<file path="src/rtl/video_hv_counter.sv">
// video_hv_counter: horizontal/vertical raster counter with programmable line and
// frame totals, registered sync windows, a latched line interrupt and a frame strobe.
// HCO is the combinational line carry used to cascade further counter stages.
module video_hv_counter #(
  parameter int HBITS             = 9,
  parameter int VBITS             = 9,
  parameter int unsigned HTOT_RST = 511,
  parameter int unsigned VTOT_RST = 311
) (
  input  logic                                    CLK,
  input  logic                                    RESETL,
  input  logic                                    CE,
  input  logic                                    CLRL,
  input  logic                                    WRL,
  input  logic [2:0]                              ADDR,
  input  logic [((HBITS > VBITS) ? HBITS : VBITS)-1:0] DIN,
  input  logic                                    INTACK,
  output logic [HBITS-1:0]                        HCNT,
  output logic [VBITS-1:0]                        VCNT,
  output logic                                    HSYNCL,
  output logic                                    VSYNCL,
  output logic                                    HCO,
  output logic                                    LINE_INT,
  output logic                                    FRAME
);

  // Programmable registers
  logic [HBITS-1:0] htot_q, htot_d;
  logic [HBITS-1:0] hss_q,  hss_d;
  logic [HBITS-1:0] hse_q,  hse_d;
  logic [VBITS-1:0] vtot_q, vtot_d;
  logic [VBITS-1:0] vss_q,  vss_d;
  logic [VBITS-1:0] vse_q,  vse_d;
  logic [VBITS-1:0] intln_q, intln_d;

  // Counter and output state
  logic [HBITS-1:0] hcnt_q, hcnt_d;
  logic [VBITS-1:0] vcnt_q, vcnt_d;
  logic             hsync_q, hsync_d;
  logic             vsync_q, vsync_d;
  logic             line_int_q, line_int_d;
  logic             frame_q, frame_d;

  // Terminal-count decodes. The all-ones term catches a total written below the
  // current count so the counter still wraps instead of running away.
  logic h_end_s;
  logic v_end_s;
  logic line_end_s;

  assign h_end_s    = (hcnt_q == htot_q) || (hcnt_q == {HBITS{1'b1}});
  assign v_end_s    = (vcnt_q == vtot_q) || (vcnt_q == {VBITS{1'b1}});
  assign line_end_s = CLRL & CE & h_end_s;

  // Cascade carry is the plain equality against HTOT, qualified by the enable.
  assign HCO = CE & (hcnt_q == htot_q);

  // Horizontal and vertical counter next state with the frame strobe
  always_comb begin
    hcnt_d  = hcnt_q;
    vcnt_d  = vcnt_q;
    frame_d = 1'b0;
    if (!CLRL) begin
      hcnt_d = {HBITS{1'b0}};
      vcnt_d = {VBITS{1'b0}};
    end else if (CE) begin
      if (h_end_s) begin
        hcnt_d = {HBITS{1'b0}};
        if (v_end_s) begin
          vcnt_d  = {VBITS{1'b0}};
          frame_d = 1'b1;
        end else begin
          vcnt_d = vcnt_q + VBITS'(1);
        end
      end else begin
        hcnt_d = hcnt_q + HBITS'(1);
      end
    end else begin
      hcnt_d = hcnt_q;
      vcnt_d = vcnt_q;
    end
  end

  // Sync decode from the next-state count so the registered sync lines up with its count
  always_comb begin
    hsync_d = 1'b1;
    vsync_d = 1'b1;
    if (!CLRL) begin
      hsync_d = 1'b1;
      vsync_d = 1'b1;
    end else begin
      hsync_d = ~((hss_q <= hcnt_d) && (hcnt_d < hse_q));
      vsync_d = ~((vss_q <= vcnt_d) && (vcnt_d < vse_q));
    end
  end

  // Line interrupt latch: a set on this edge beats a concurrent acknowledge
  always_comb begin
    line_int_d = line_int_q;
    if (line_end_s && (vcnt_d == intln_q)) begin
      line_int_d = 1'b1;
    end else if (INTACK) begin
      line_int_d = 1'b0;
    end else begin
      line_int_d = line_int_q;
    end
  end

  // Register file write decode; compares this edge still see the old values
  always_comb begin
    htot_d  = htot_q;
    hss_d   = hss_q;
    hse_d   = hse_q;
    vtot_d  = vtot_q;
    vss_d   = vss_q;
    vse_d   = vse_q;
    intln_d = intln_q;
    if (!WRL) begin
      case (ADDR)
        3'd0:    htot_d  = DIN[HBITS-1:0];
        3'd1:    hss_d   = DIN[HBITS-1:0];
        3'd2:    hse_d   = DIN[HBITS-1:0];
        3'd3:    vtot_d  = DIN[VBITS-1:0];
        3'd4:    vss_d   = DIN[VBITS-1:0];
        3'd5:    vse_d   = DIN[VBITS-1:0];
        3'd6:    intln_d = DIN[VBITS-1:0];
        default: intln_d = intln_q;
      endcase
    end else begin
      intln_d = intln_q;
    end
  end

  // State registers with asynchronous reset
  always_ff @(posedge CLK or negedge RESETL) begin
    if (!RESETL) begin
      hcnt_q     <= {HBITS{1'b0}};
      vcnt_q     <= {VBITS{1'b0}};
      hsync_q    <= 1'b1;
      vsync_q    <= 1'b1;
      line_int_q <= 1'b0;
      frame_q    <= 1'b0;
      htot_q     <= HBITS'(HTOT_RST);
      hss_q      <= {HBITS{1'b0}};
      hse_q      <= {HBITS{1'b0}};
      vtot_q     <= VBITS'(VTOT_RST);
      vss_q      <= {VBITS{1'b0}};
      vse_q      <= {VBITS{1'b0}};
      intln_q    <= {VBITS{1'b0}};
    end else begin
      hcnt_q     <= hcnt_d;
      vcnt_q     <= vcnt_d;
      hsync_q    <= hsync_d;
      vsync_q    <= vsync_d;
      line_int_q <= line_int_d;
      frame_q    <= frame_d;
      htot_q     <= htot_d;
      hss_q      <= hss_d;
      hse_q      <= hse_d;
      vtot_q     <= vtot_d;
      vss_q      <= vss_d;
      vse_q      <= vse_d;
      intln_q    <= intln_d;
    end
  end

  assign HCNT     = hcnt_q;
  assign VCNT     = vcnt_q;
  assign HSYNCL   = hsync_q;
  assign VSYNCL   = vsync_q;
  assign LINE_INT = line_int_q;
  assign FRAME    = frame_q;

endmodule

</file>
<file path="config.mk">
export PLATFORM = asap7
export DESIGN_NAME = video_hv_counter
export DESIGN_NICKNAME = d
export VERILOG_FILES = /design/src/rtl/video_hv_counter.sv
export SDC_FILE = /design/constraint.sdc
export NUM_CORES = 1
export LEC_CHECK = 0
export ABC_AREA = 1
export BUFFER_PORTS_ARGS = -buffer_cell BUFx2_ASAP7_75t_R
export CORE_ASPECT_RATIO = 1.5
export CORE_MARGIN = 1.2
export CORE_UTILIZATION = 28
export CORNER = BC
export DETAILED_ROUTE_END_ITERATION = 7
export PLACE_DENSITY = 0.46
export SLEW_MARGIN = 20
export SYNTH_ARGS = -nofsm -noshare
export SYNTH_HDL_FRONTEND = slang
export SYNTH_SLANG_ARGS = --single-unit
</file>
<file path="constraint.sdc">
# times in ps, capacitances in fF
create_clock -name CLK -period 714 [get_ports CLK]
set_clock_uncertainty 15 [all_clocks]
set_input_delay 178.5 -clock CLK [delete_from_list [all_inputs] [get_ports CLK]]
set_output_delay 178.5 -clock CLK [all_outputs]
set_load 1 [all_outputs]
</file>
======== After elaboration in Yosys (flattened, before gate mapping) ========
Index checks and enable logic that the tools add are counted.
cells by class
  add/sub/neg operators ................... 2
  magnitude comparators ................... 4
  equality and inequality tests ........... 11
  mux-type cells .......................... 15
  bitwise logic cells ..................... 6
  reduce and logical (&&, ||, !) cells .... 14
operator list
  cell                   number
  $mux W9                7
  $eq A9 B9 Y1           3
  $add A9 B1 Y9 const B  2
  $eq A9 B9 Y1 const B   2
  $le A9 B9 Y1           2
  $lt A9 B9 Y1           2
  $reduce_and A2 Y1      7
  $eq A3 B3 Y1 const B   3
  $mux W1                8
  $eq A3 B2 Y1 const B   2
  $and A1 B1 Y1          3
  $eq A3 B1 Y1 const B   1
  $logic_and A1 B1 Y1    3
  $logic_not A3 Y1       1
  $not A1 Y1             3
  $logic_or A1 B1 Y1     2
  $reduce_bool A2 Y1     1
storage, ports and cells
  bits in registers ....................... 85
  input port bits ......................... 18
  output and inout port bits .............. 23
  word-level logic and storage cells ...... 65

======== Depth between registers and ports, before layout ========
Gate-level depths: netlist (run 1).
  word-level depth ........................ 10
  gate-level depth with buffers ........... 18
  mapped depth without buffers ............ 17

======== Worst setup path after synthesis (run 1) ========
Ideal clock, no wire load.
  path type ............................... input-to-output
  from .................................... input port CE
  to ...................................... output port HCO
  arrival ................................. 266.3 ps
  data required time ...................... 520.5 ps
  path slack .............................. 254.2 ps
  cell stages on the path ................. 4
  buffers on the path ..................... 1
  cells stage by stage .................... BUFx2 OA21x2 AND4x1 AND5x1
on the way
  word-level cells in the longest chain between the ends .. 1
ends and longest elaborated chain
  element             RTL line  source
  start: declaration  12        input logic CE,
  $and A1 B1 Y1       55        assign HCO = CE & (hcnt_q == htot_q);
  end: declaration    22        output logic HCO,
Every way passes these cells.

======== Worst setup path after layout (run 1) ========
Same ends and word-level chain as after synthesis.

==> results of run 1 <==
-- power breakdown --
| part | internal [mW] | switching [mW] | total [mW] |
|---|---|---|---|
| clock network | 0.0616 | 0.0634 | 0.125 |
| logic | 0.0932 | 0.0879 | 0.181 |
| registers | 0.179 | 0.0344 | 0.213 |
| total | 0.334 | 0.186 | 0.519 |
-- per-layer routing --
metal	track usage	wire [microns]
M3	0.137	1030
M5	0.0157	42
M2	0.126	695
M6	0	0
M7	0	0
M4	0.0154	107
-- sequential cells by signal, summed over array words and instances, names as in the netlist --
register and cells:
HCNT 9, VCNT 9, hse_q 9, hss_q 9, htot_q 9, intln_q 9
vse_q 9, vss_q 9, vtot_q 9, FRAME 1, HSYNCL 1, LINE_INT 1
VSYNCL 1
-- cell type report --
cell class / count / area share
Multi-Input combinational cell: 424 / 0.483
Sequential cell: 85 / 0.342
Tap cell: 154 / 0.0476
Tie cell: 85 / 0.0394
Inverter: 72 / 0.0354
Timing Repair Buffer: 41 / 0.0325
Clock buffer: 14 / 0.0186
Clock inverter: 2 / 0.00170
-- cells by family after synthesis --
family,count (synthesis),share of synthesized area
AOI/OAI and AO/OA,137,0.168
xor gates and xnor gates,53,0.102
adders and majority gates,2,0.00314
buffers and inverters,100,0.0691
DFF,85,0.386
other,1,0.000523
and+or+nand+nor,232,0.271
-- stage by stage --
step / total power [mW] / utilization
floorplan: 0.375 / -
global placement: 0.397 / 0.316
detailed placement: 0.399 / 0.316
CTS: 0.523 / 0.323
global route: 0.540 / 0.323
finish: 0.519 / 0.323
-- how the worst max path moves through the flow --
stage | endpoint | slack [ps] | cells after the start | from
2_1_floorplan | HCO | 254 | 4 | CE
3_3_place_gp | HCO | 236 | 5 | CE
3_5_place_dp | HCO | 236 | 5 | CE
4_1_cts | HCO | 236 | 5 | CE
5_1_grt | HCO | 233 | 5 | CE
6_report | HCO | 236 | 5 | CE
-- Yosys cell counts (4+ instances only) --
library cell	number	area share
NOR2x1	111	0.12
INVx1	63	0.033
AND2x2	11	0.012
BUFx2	21	0.018
NAND2x2	6	0.010
AO21x1	75	0.079
BUFx6f	4	0.0070
OA22x2	4	0.0070
OA21x2	6	0.0073
OAI21x1	22	0.031
NOR3x1	7	0.013
DFFASRHQNx1	85	0.39
NAND3x1	12	0.023
XOR2x2	31	0.060
XNOR2x2	19	0.036
AOI21x1	19	0.027
AOI22x1	6	0.010
INVx2	6	0.0042
AND3x1	16	0.017
NAND2x1	54	0.057
NOR2x2	5	0.0087
-- worst reg2reg max path, stage by stage, from the launching register on --
cell	delay, ps
DFFASRHQNx1	67
XOR2x1	33
NOR2x2	13
NAND3x1	9
OAI21x1	41
NOR2x2	38
NAND2x1	35
NAND2x1	17
NAND2x1	12
NOR2x1	13
NAND2x1	16
INVx2	7
NAND3x1	10
NAND2x1	9
NAND2x1	10
==> metrics.yaml, run 1 <==
critical_path:
  crit_family: "simple AND/OR/NAND/NOR gates"
  crit_path_frequent_cell: "BUFx2"
  rrSetupSlack_ps: 356
  worstPathArrival_ps: 285
  startpoint_type: "primary input"
  worstSetupEndpointType: "output port"
  timing.rr.start: "HCNT[2]"
  worstPathRequired_ps: 521
  worst-path-buf-inv: 2
  crit_path_top_delay_cell: "AND5x1"
  worst-path-max-fanout: 8
  r2r-end: "HSYNCL"
  r2r_cells: 14
  critPathKind: "in -> out"
  path_cells: "BUFx2 -> OA21x2 -> AND4x1 -> AND5x1 -> BUFx2"
  cpPeakStageDelay_ps: 29
cts:
  numCtsBuffers: 9
  cts.repair.resized: 0
  holdBufCountCts: 0
  cts_tree: "built"
  clk_latency_ps: 51
  clock_sinks: 85
  htree_levels: 3
  clock-root-buffer: "BUFx4"
  post-cts-setup-buffers: 0
  path_clk_slew_ps: 19
  clk_path_buf_depth: 2
cells_and_area:
  final_cell_mix: "NOR2x1, DFFASRHQNx1, TIEHIx1"
  multiInputGateArea_sq_um: 45.5
  antenna_cells: 0
  layout_commonest_cell: "NOR2x1"
  finalNonFillerCells: 877
  fin_nets: 736
  fillers: 1390
  area_delta_synth_final_pct: 12.8
  design_area_sq_um: 94.3
  regArea_sq_um: 32.2
  drive_above_1_share: 0.214
sta:
  clock.fmax_mhz: 2090
  fin_setup_tns_ps: 0
  rsz0062_at_grt: "no"
  setup_violations: 0
  finalCritPeriodShare: 0.670
  final_max_slew_viol_count: 0
  setup_ws_ps: 236
  max_slew_margin: 0.548
  hold_ws_ps: 33.1
  worst_slew_pin_slew_ps: 145
  hold_viol_final: 0
  fin_crit_ps: 478
route:
  drt_pass1_iterations: 4
  wire_per_inst_microns: 2.14
  drtIter0Drc: 62
  drc: 0
  routed_wl_microns: 1880
  dr_total_vias: 5399
  viasPerCell: 6.16
  ant_nets: 0
global_routing:
  grt_overflow: 0
  grt_pass1_vias: 5005
  grt_start_max_net_pins: 55
  grt_usage: 0.0609
  grt_pass1_wl_microns: 2860
synthesis:
  async_flop_share: 1.00
  yosys_warnings: 1
  ys_seq_area_frac: 0.386
  synthCells: 610
  synth_seq_cells: 85
  syn_area_per_cell_sq_um: 0.137
  synth.cell_area_sq_um: 83.6
  synth_cell_types: 37
  synth_ff_type: "DFFASRHQNx1"
placement:
  post-place-ws_ps: 236
  place_inst: 861
  hpwl_microns: 1460
  globalplace.congestion: 0.574
  post_dp_cell_area_sq_um: 92.3
  io_buffers: 40
min_path:
  min_from: "LINE_INT"
  holdPathStages: 2
  hold_path.class: "reg -> reg"
  holdPathEnd: "LINE_INT"
floorplan:
  core_area_sq_um: 292
  start_util: 0.286
  die_area_sq_um: 389
  io_pins: 41
  num_rows: 77
  dieWidth_microns: 16.5
  die_y_microns: 23.6
status:
  status: "complete, no violations"
power:
  irDropWorstVdd_uv: 1460
  leakage_nw: 46.7
  power_per_cell_area_nw_per_um2: 5510
flow_run:
  drv_cap: 0
Power figures use the tool's default switching activity.
==> run 2, diff against run 1 <==
- clock period: 714 -> 445 ps (I/O delays scaled with it)
==> run 2 against run 1 <==
Compared with the run above:
- flip-flop and latch count is the same
- routed wire length rose by 2.7%
- die area did not move
- cell count is 0.46% higher
- power increased by 57%
- sequential share of layout area is essentially flat
- sequential power increased by 61%
- design area about the same
- global-route usage increased by 0.11 points
- critical path type is now reg -> reg
- largest cell class unchanged
- largest power group unchanged
==> metrics.yaml, run 2 (synthesized netlist as in run 1, its figures left out) <==
cells_and_area:
  fin_nets: 740
  final_cell_mix: "NOR2x1, DFFASRHQNx1, TIEHIx1"
  multiInputGateArea_sq_um: 45.5
  layout_commonest_cell: "NOR2x1"
  area_delta_synth_final_pct: 12.9
  regArea_sq_um: 32.2
  drive_above_1_share: 0.219
  antenna_cells: 0
  fillers: 1417
  design_area_sq_um: 94.3
critical_path:
  path_cells: "XOR2x2 -> NOR2x1 -> NAND3x1 -> OAI21x1 -> NOR2x2 -> NAND2x1 -> NAND2x1 -> NAND2x1 -> NOR2x1 -> NAND2x1 -> INVx2 -> NAND3x1 -> NAND2x1 -> NAND2x1"
  cpPeakStageDelay_ps: 72
  rrSetupSlack_ps: 88
  worstSetupEndpointType: "register"
  worstPathRequired_ps: 467
  worst-path-max-fanout: 10
  worst-path-buf-inv: 1
  crit_family: "simple AND/OR/NAND/NOR gates"
  worstPathArrival_ps: 379
  startpoint_type: "register"
  crit_path_frequent_cell: "NAND2x1"
  critPathKind: "reg -> reg"
  crit_path_top_delay_cell: "DFFASRHQNx1"
route:
  drc: 0
  wire_per_inst_microns: 2.19
  drtIter0Drc: 88
  drt_pass1_iterations: 2
  ant_nets: 0
  routed_wl_microns: 1930
  dr_total_vias: 5384
  viasPerCell: 6.11
sta:
  fin_setup_tns_ps: 0
  finalCritPeriodShare: 0.803
  setup_violations: 0
  final_max_slew_viol_count: 0
  worst_slew_pin_slew_ps: 171
  hold_viol_final: 0
  max_slew_margin: 0.465
  fin_crit_ps: 357
  rsz0062_at_grt: "no"
  clock.fmax_mhz: 2800
cts:
  holdBufCountCts: 0
  cts.repair.resized: 0
  clock-root-buffer: "BUFx4"
  numCtsBuffers: 9
  htree_levels: 3
  clock_sinks: 85
  clk_latency_ps: 51
  cts_tree: "built"
  path_clk_slew_ps: 20
  clk_path_buf_depth: 2
  post-cts-setup-buffers: 0
floorplan:
  start_util: 0.286
  io_pins: 41
  die_y_microns: 23.6
  dieWidth_microns: 16.5
  die_area_sq_um: 389
  num_rows: 77
  core_area_sq_um: 292
global_routing:
  grt_usage: 0.0620
  grt_overflow: 0
  grt_pass1_vias: 5139
  grt_pass1_wl_microns: 2920
  grt_start_max_net_pins: 36
power:
  leakage_nw: 46.6
  power_per_cell_area_nw_per_um2: 8660
  irDropWorstVdd_uv: 2090
placement:
  globalplace.congestion: 0.556
  hpwl_microns: 1500
  post_dp_cell_area_sq_um: 92.6
  io_buffers: 40
status:
  status: "complete, no violations"
min_path:
  hold_path.class: "reg -> reg"
flow_run:
  drv_cap: 0
## run 2: path summary, 6_finish.rpt
path,start,end,cells past startpoint
max reg2reg,HCNT[3],HSYNCL,14
min in group asynchronous,RESETL,vse_q[0],1
max,HCNT[3],HSYNCL,14
min reg2reg,LINE_INT,LINE_INT,2
min,LINE_INT,LINE_INT,2
max in group asynchronous,RESETL,vse_q[5],2
## run 2: cell type report
class	count	share of cell area
Clock buffer	11	0.0134
Clock inverter	5	0.00433
Inverter	72	0.0354
Multi-Input combinational cell	424	0.483
Sequential cell	85	0.342
Tap cell	154	0.0476
Tie cell	85	0.0394
Timing Repair Buffer	45	0.0356
## run 2: stage by stage
step                std cells  utilization  worst slack [ps]  hold slack, ps  power (mW)
finish                    881        0.323              87.6            33.9       0.817
global placement          865        0.317              54.2            34.5       0.641
CTS                       881        0.323              89.2            34.7       0.825
detailed placement        865        0.317              48.8            34.6       0.642
global route              881        0.323              73.2            36.5       0.849
floorplan                 694            -              74.2            31.5       0.602
## run 2: power breakdown
group | internal [mW] | switching [mW] | leakage [nW] | total, mW
Combinational | 0.150 | 0.141 | 35.8 | 0.292
Sequential | 0.287 | 0.0561 | 9.54 | 0.343
Clock | 0.0752 | 0.107 | 1.28 | 0.182
## run 2: tightest hold or removal path, stage by stage (launching register included)
cell	delay (ps)
DFFASRHQNx1	42
OR2x2	16
OAI21x1	5
## run 2: layer usage
metal  GRT usage  part of all wire  wire length (microns)  vias to the layer above
M7             0                 0                      0                        -
M3         0.142              0.56                   1080                      186
M5        0.0176             0.022                     42                        0
M2         0.124              0.36                    701                     3098
M1             -                 -                      -                     2071
M4        0.0143             0.055                    106                       29
M6             0                 0                      0                        0
==> run 3, diff against run 2 <==
- PLACE_DENSITY: 0.46 -> 0.48
- clock period: 445 -> 309 ps (I/O delays scaled with it)
==> run 3 against run 2 <==
Compared with the run above:
- setup slack worse by 87 ps
- cell count up 8.5%
- non-clock buffer count increased by 75
- power increased by 47%
- first-iteration DRC count up 39%
- utilization is 2.6 points higher
- critical path type unchanged
- largest power group unchanged
- highest routed layer unchanged
==> metrics.yaml, run 3 (synthesized netlist as in run 1, its figures left out) <==
status:
  status: "complete, no violations"
cts:
  cts_tree: "built"
  clock_sinks: 85
  numCtsBuffers: 9
  path_clk_slew_ps: 21
  clk_latency_ps: 50
  holdBufCountCts: 0
  htree_levels: 3
  clk_path_buf_depth: 2
  clock-root-buffer: "BUFx4"
cells_and_area:
  fin_nets: 815
  final_cell_mix: "NOR2x1, DFFASRHQNx1, TIEHIx1"
  fillers: 1467
  drive_above_1_share: 0.300
  layout_commonest_cell: "NOR2x1"
  regArea_sq_um: 32.2
  area_delta_synth_final_pct: 22.0
  multiInputGateArea_sq_um: 45.9
  utilization: 0.349
  antenna_cells: 0
global_routing:
  grt_overflow: 0
  grt_start_max_net_pins: 44
  grt_pass1_vias: 5228
  grt_usage: 0.0632
  grt_pass1_wl_microns: 2960
sta:
  finalCritPeriodShare: 0.998
  hold_viol_final: 0
  rsz0062_at_grt: "yes"
  final_max_slew_viol_count: 0
  worst_slew_pin_slew_ps: 123
  max_slew_margin: 0.614
  fin_setup_tns_ps: 0
  setup_violations: 0
  fin_crit_ps: 308
  clock.fmax_mhz: 3240
floorplan:
  dieWidth_microns: 16.5
  die_area_sq_um: 389
  core_area_sq_um: 292
  start_util: 0.286
  num_rows: 77
  io_pins: 41
  die_y_microns: 23.6
route:
  ant_nets: 0
  wire_per_inst_microns: 2.05
  drtIter0Drc: 122
  wl_m4_microns: 72
  viasPerCell: 5.86
  wl_m2_microns: 703
  drc: 0
  routed-wl-m3_microns: 1140
  dr_total_vias: 5602
  drt_pass1_iterations: 3
  routed_wl_microns: 1960
power:
  power_mw: 1.20
  power_per_cell_area_nw_per_um2: 11800
  irDropWorstVdd_uv: 2950
  leakage_nw: 57.2
placement:
  hpwl_microns: 1540
  globalplace.congestion: 0.540
  io_buffers: 40
critical_path:
  critPathKind: "reg -> reg"
  rrSetupSlack_ps: 0.6
  worstSetupEndpointType: "register"
  worstPathRequired_ps: 330
  startpoint_type: "register"
  worst-path-max-fanout: 6
  worstPathArrival_ps: 330
flow_run:
  drv_cap: 0
min_path:
  hold_path.class: "in -> async"
-- run 3: repair_timing --
item,CTS,global route
cloned,0,0
endpoints found under the setup margin,4,4
gates resized for setup,1,7
setup buffers,4,5
pin swaps,12,20
-- run 3: report_power, final --
part / total (mW) / internal, mW / switching [mW]
Clock: 0.264 / 0.108 / 0.156
Sequential: 0.486 / 0.413 / 0.0728
Combinational: 0.452 / 0.236 / 0.216
-- run 3: stage by stage --
| stage | std cells | hold slack (ps) | instance area (sq um) | setup WS (ps) |
|---|---|---|---|---|
| 2_1_floorplan | 694 | 31.5 | 87.6 | -5.55 |
| 3_3_place_gp | 931 | 34.0 | 99.0 | -13.7 |
| 3_5_place_dp | 931 | 33.6 | 99.0 | -14.2 |
| 4_1_cts | 951 | 17.5 | 101 | -2.24 |
| 5_1_grt | 956 | 16.8 | 102 | -10.3 |
| 6_report | 956 | 20.4 | 102 | 0.630 |
-- run 3: area by class of cell --
class                      count  share of cell area
multi-input combinational    424               0.450
sequential                    85               0.316
timing repair buffer         120               0.104
tap                          154              0.0440
tie                           85              0.0365
inverter                      72              0.0332
clock buffer                  11              0.0124
clock inverter                 5             0.00400
-- run 3: path summary, 6_finish.rpt --
check,start,endpoint,depth (start not counted)
worst min-delay path,RESETL,vtot_q[3],1
worst max-delay path,HCNT[3],LINE_INT,14
min in group CLK,INTACK,LINE_INT,3
worst max register to register,HCNT[3],LINE_INT,14
worst min register to register,LINE_INT,LINE_INT,2
max in group asynchronous,RESETL,HSYNCL,2
-- run 3: layer usage --
layer / vias to the layer above / GRT usage / share of wire
M4: 32 / 0.0117 / 0.037
M6: 0 / 0 / 0
M2: 3211 / 0.122 / 0.36
M7: - / 0 / 0
M3: 141 / 0.150 / 0.58
M1: 2218 / - / -
M5: 0 / 0.0183 / 0.026
-- run 3: worst max-delay path, cell delays in order, from the launching register on --
cell	delay [ps]
DFFASRHQNx1	45
BUFx6f	17
BUFx6f	14
XNOR2x1	15
NAND2x1	13
NOR3x1	11
AOI21x1	20
BUFx3	22
NAND2x2	12
OAI21x1	26
XNOR2x2	30
NOR2x1	8
AND3x1	19
NAND2x1	9
OAI21x1	9
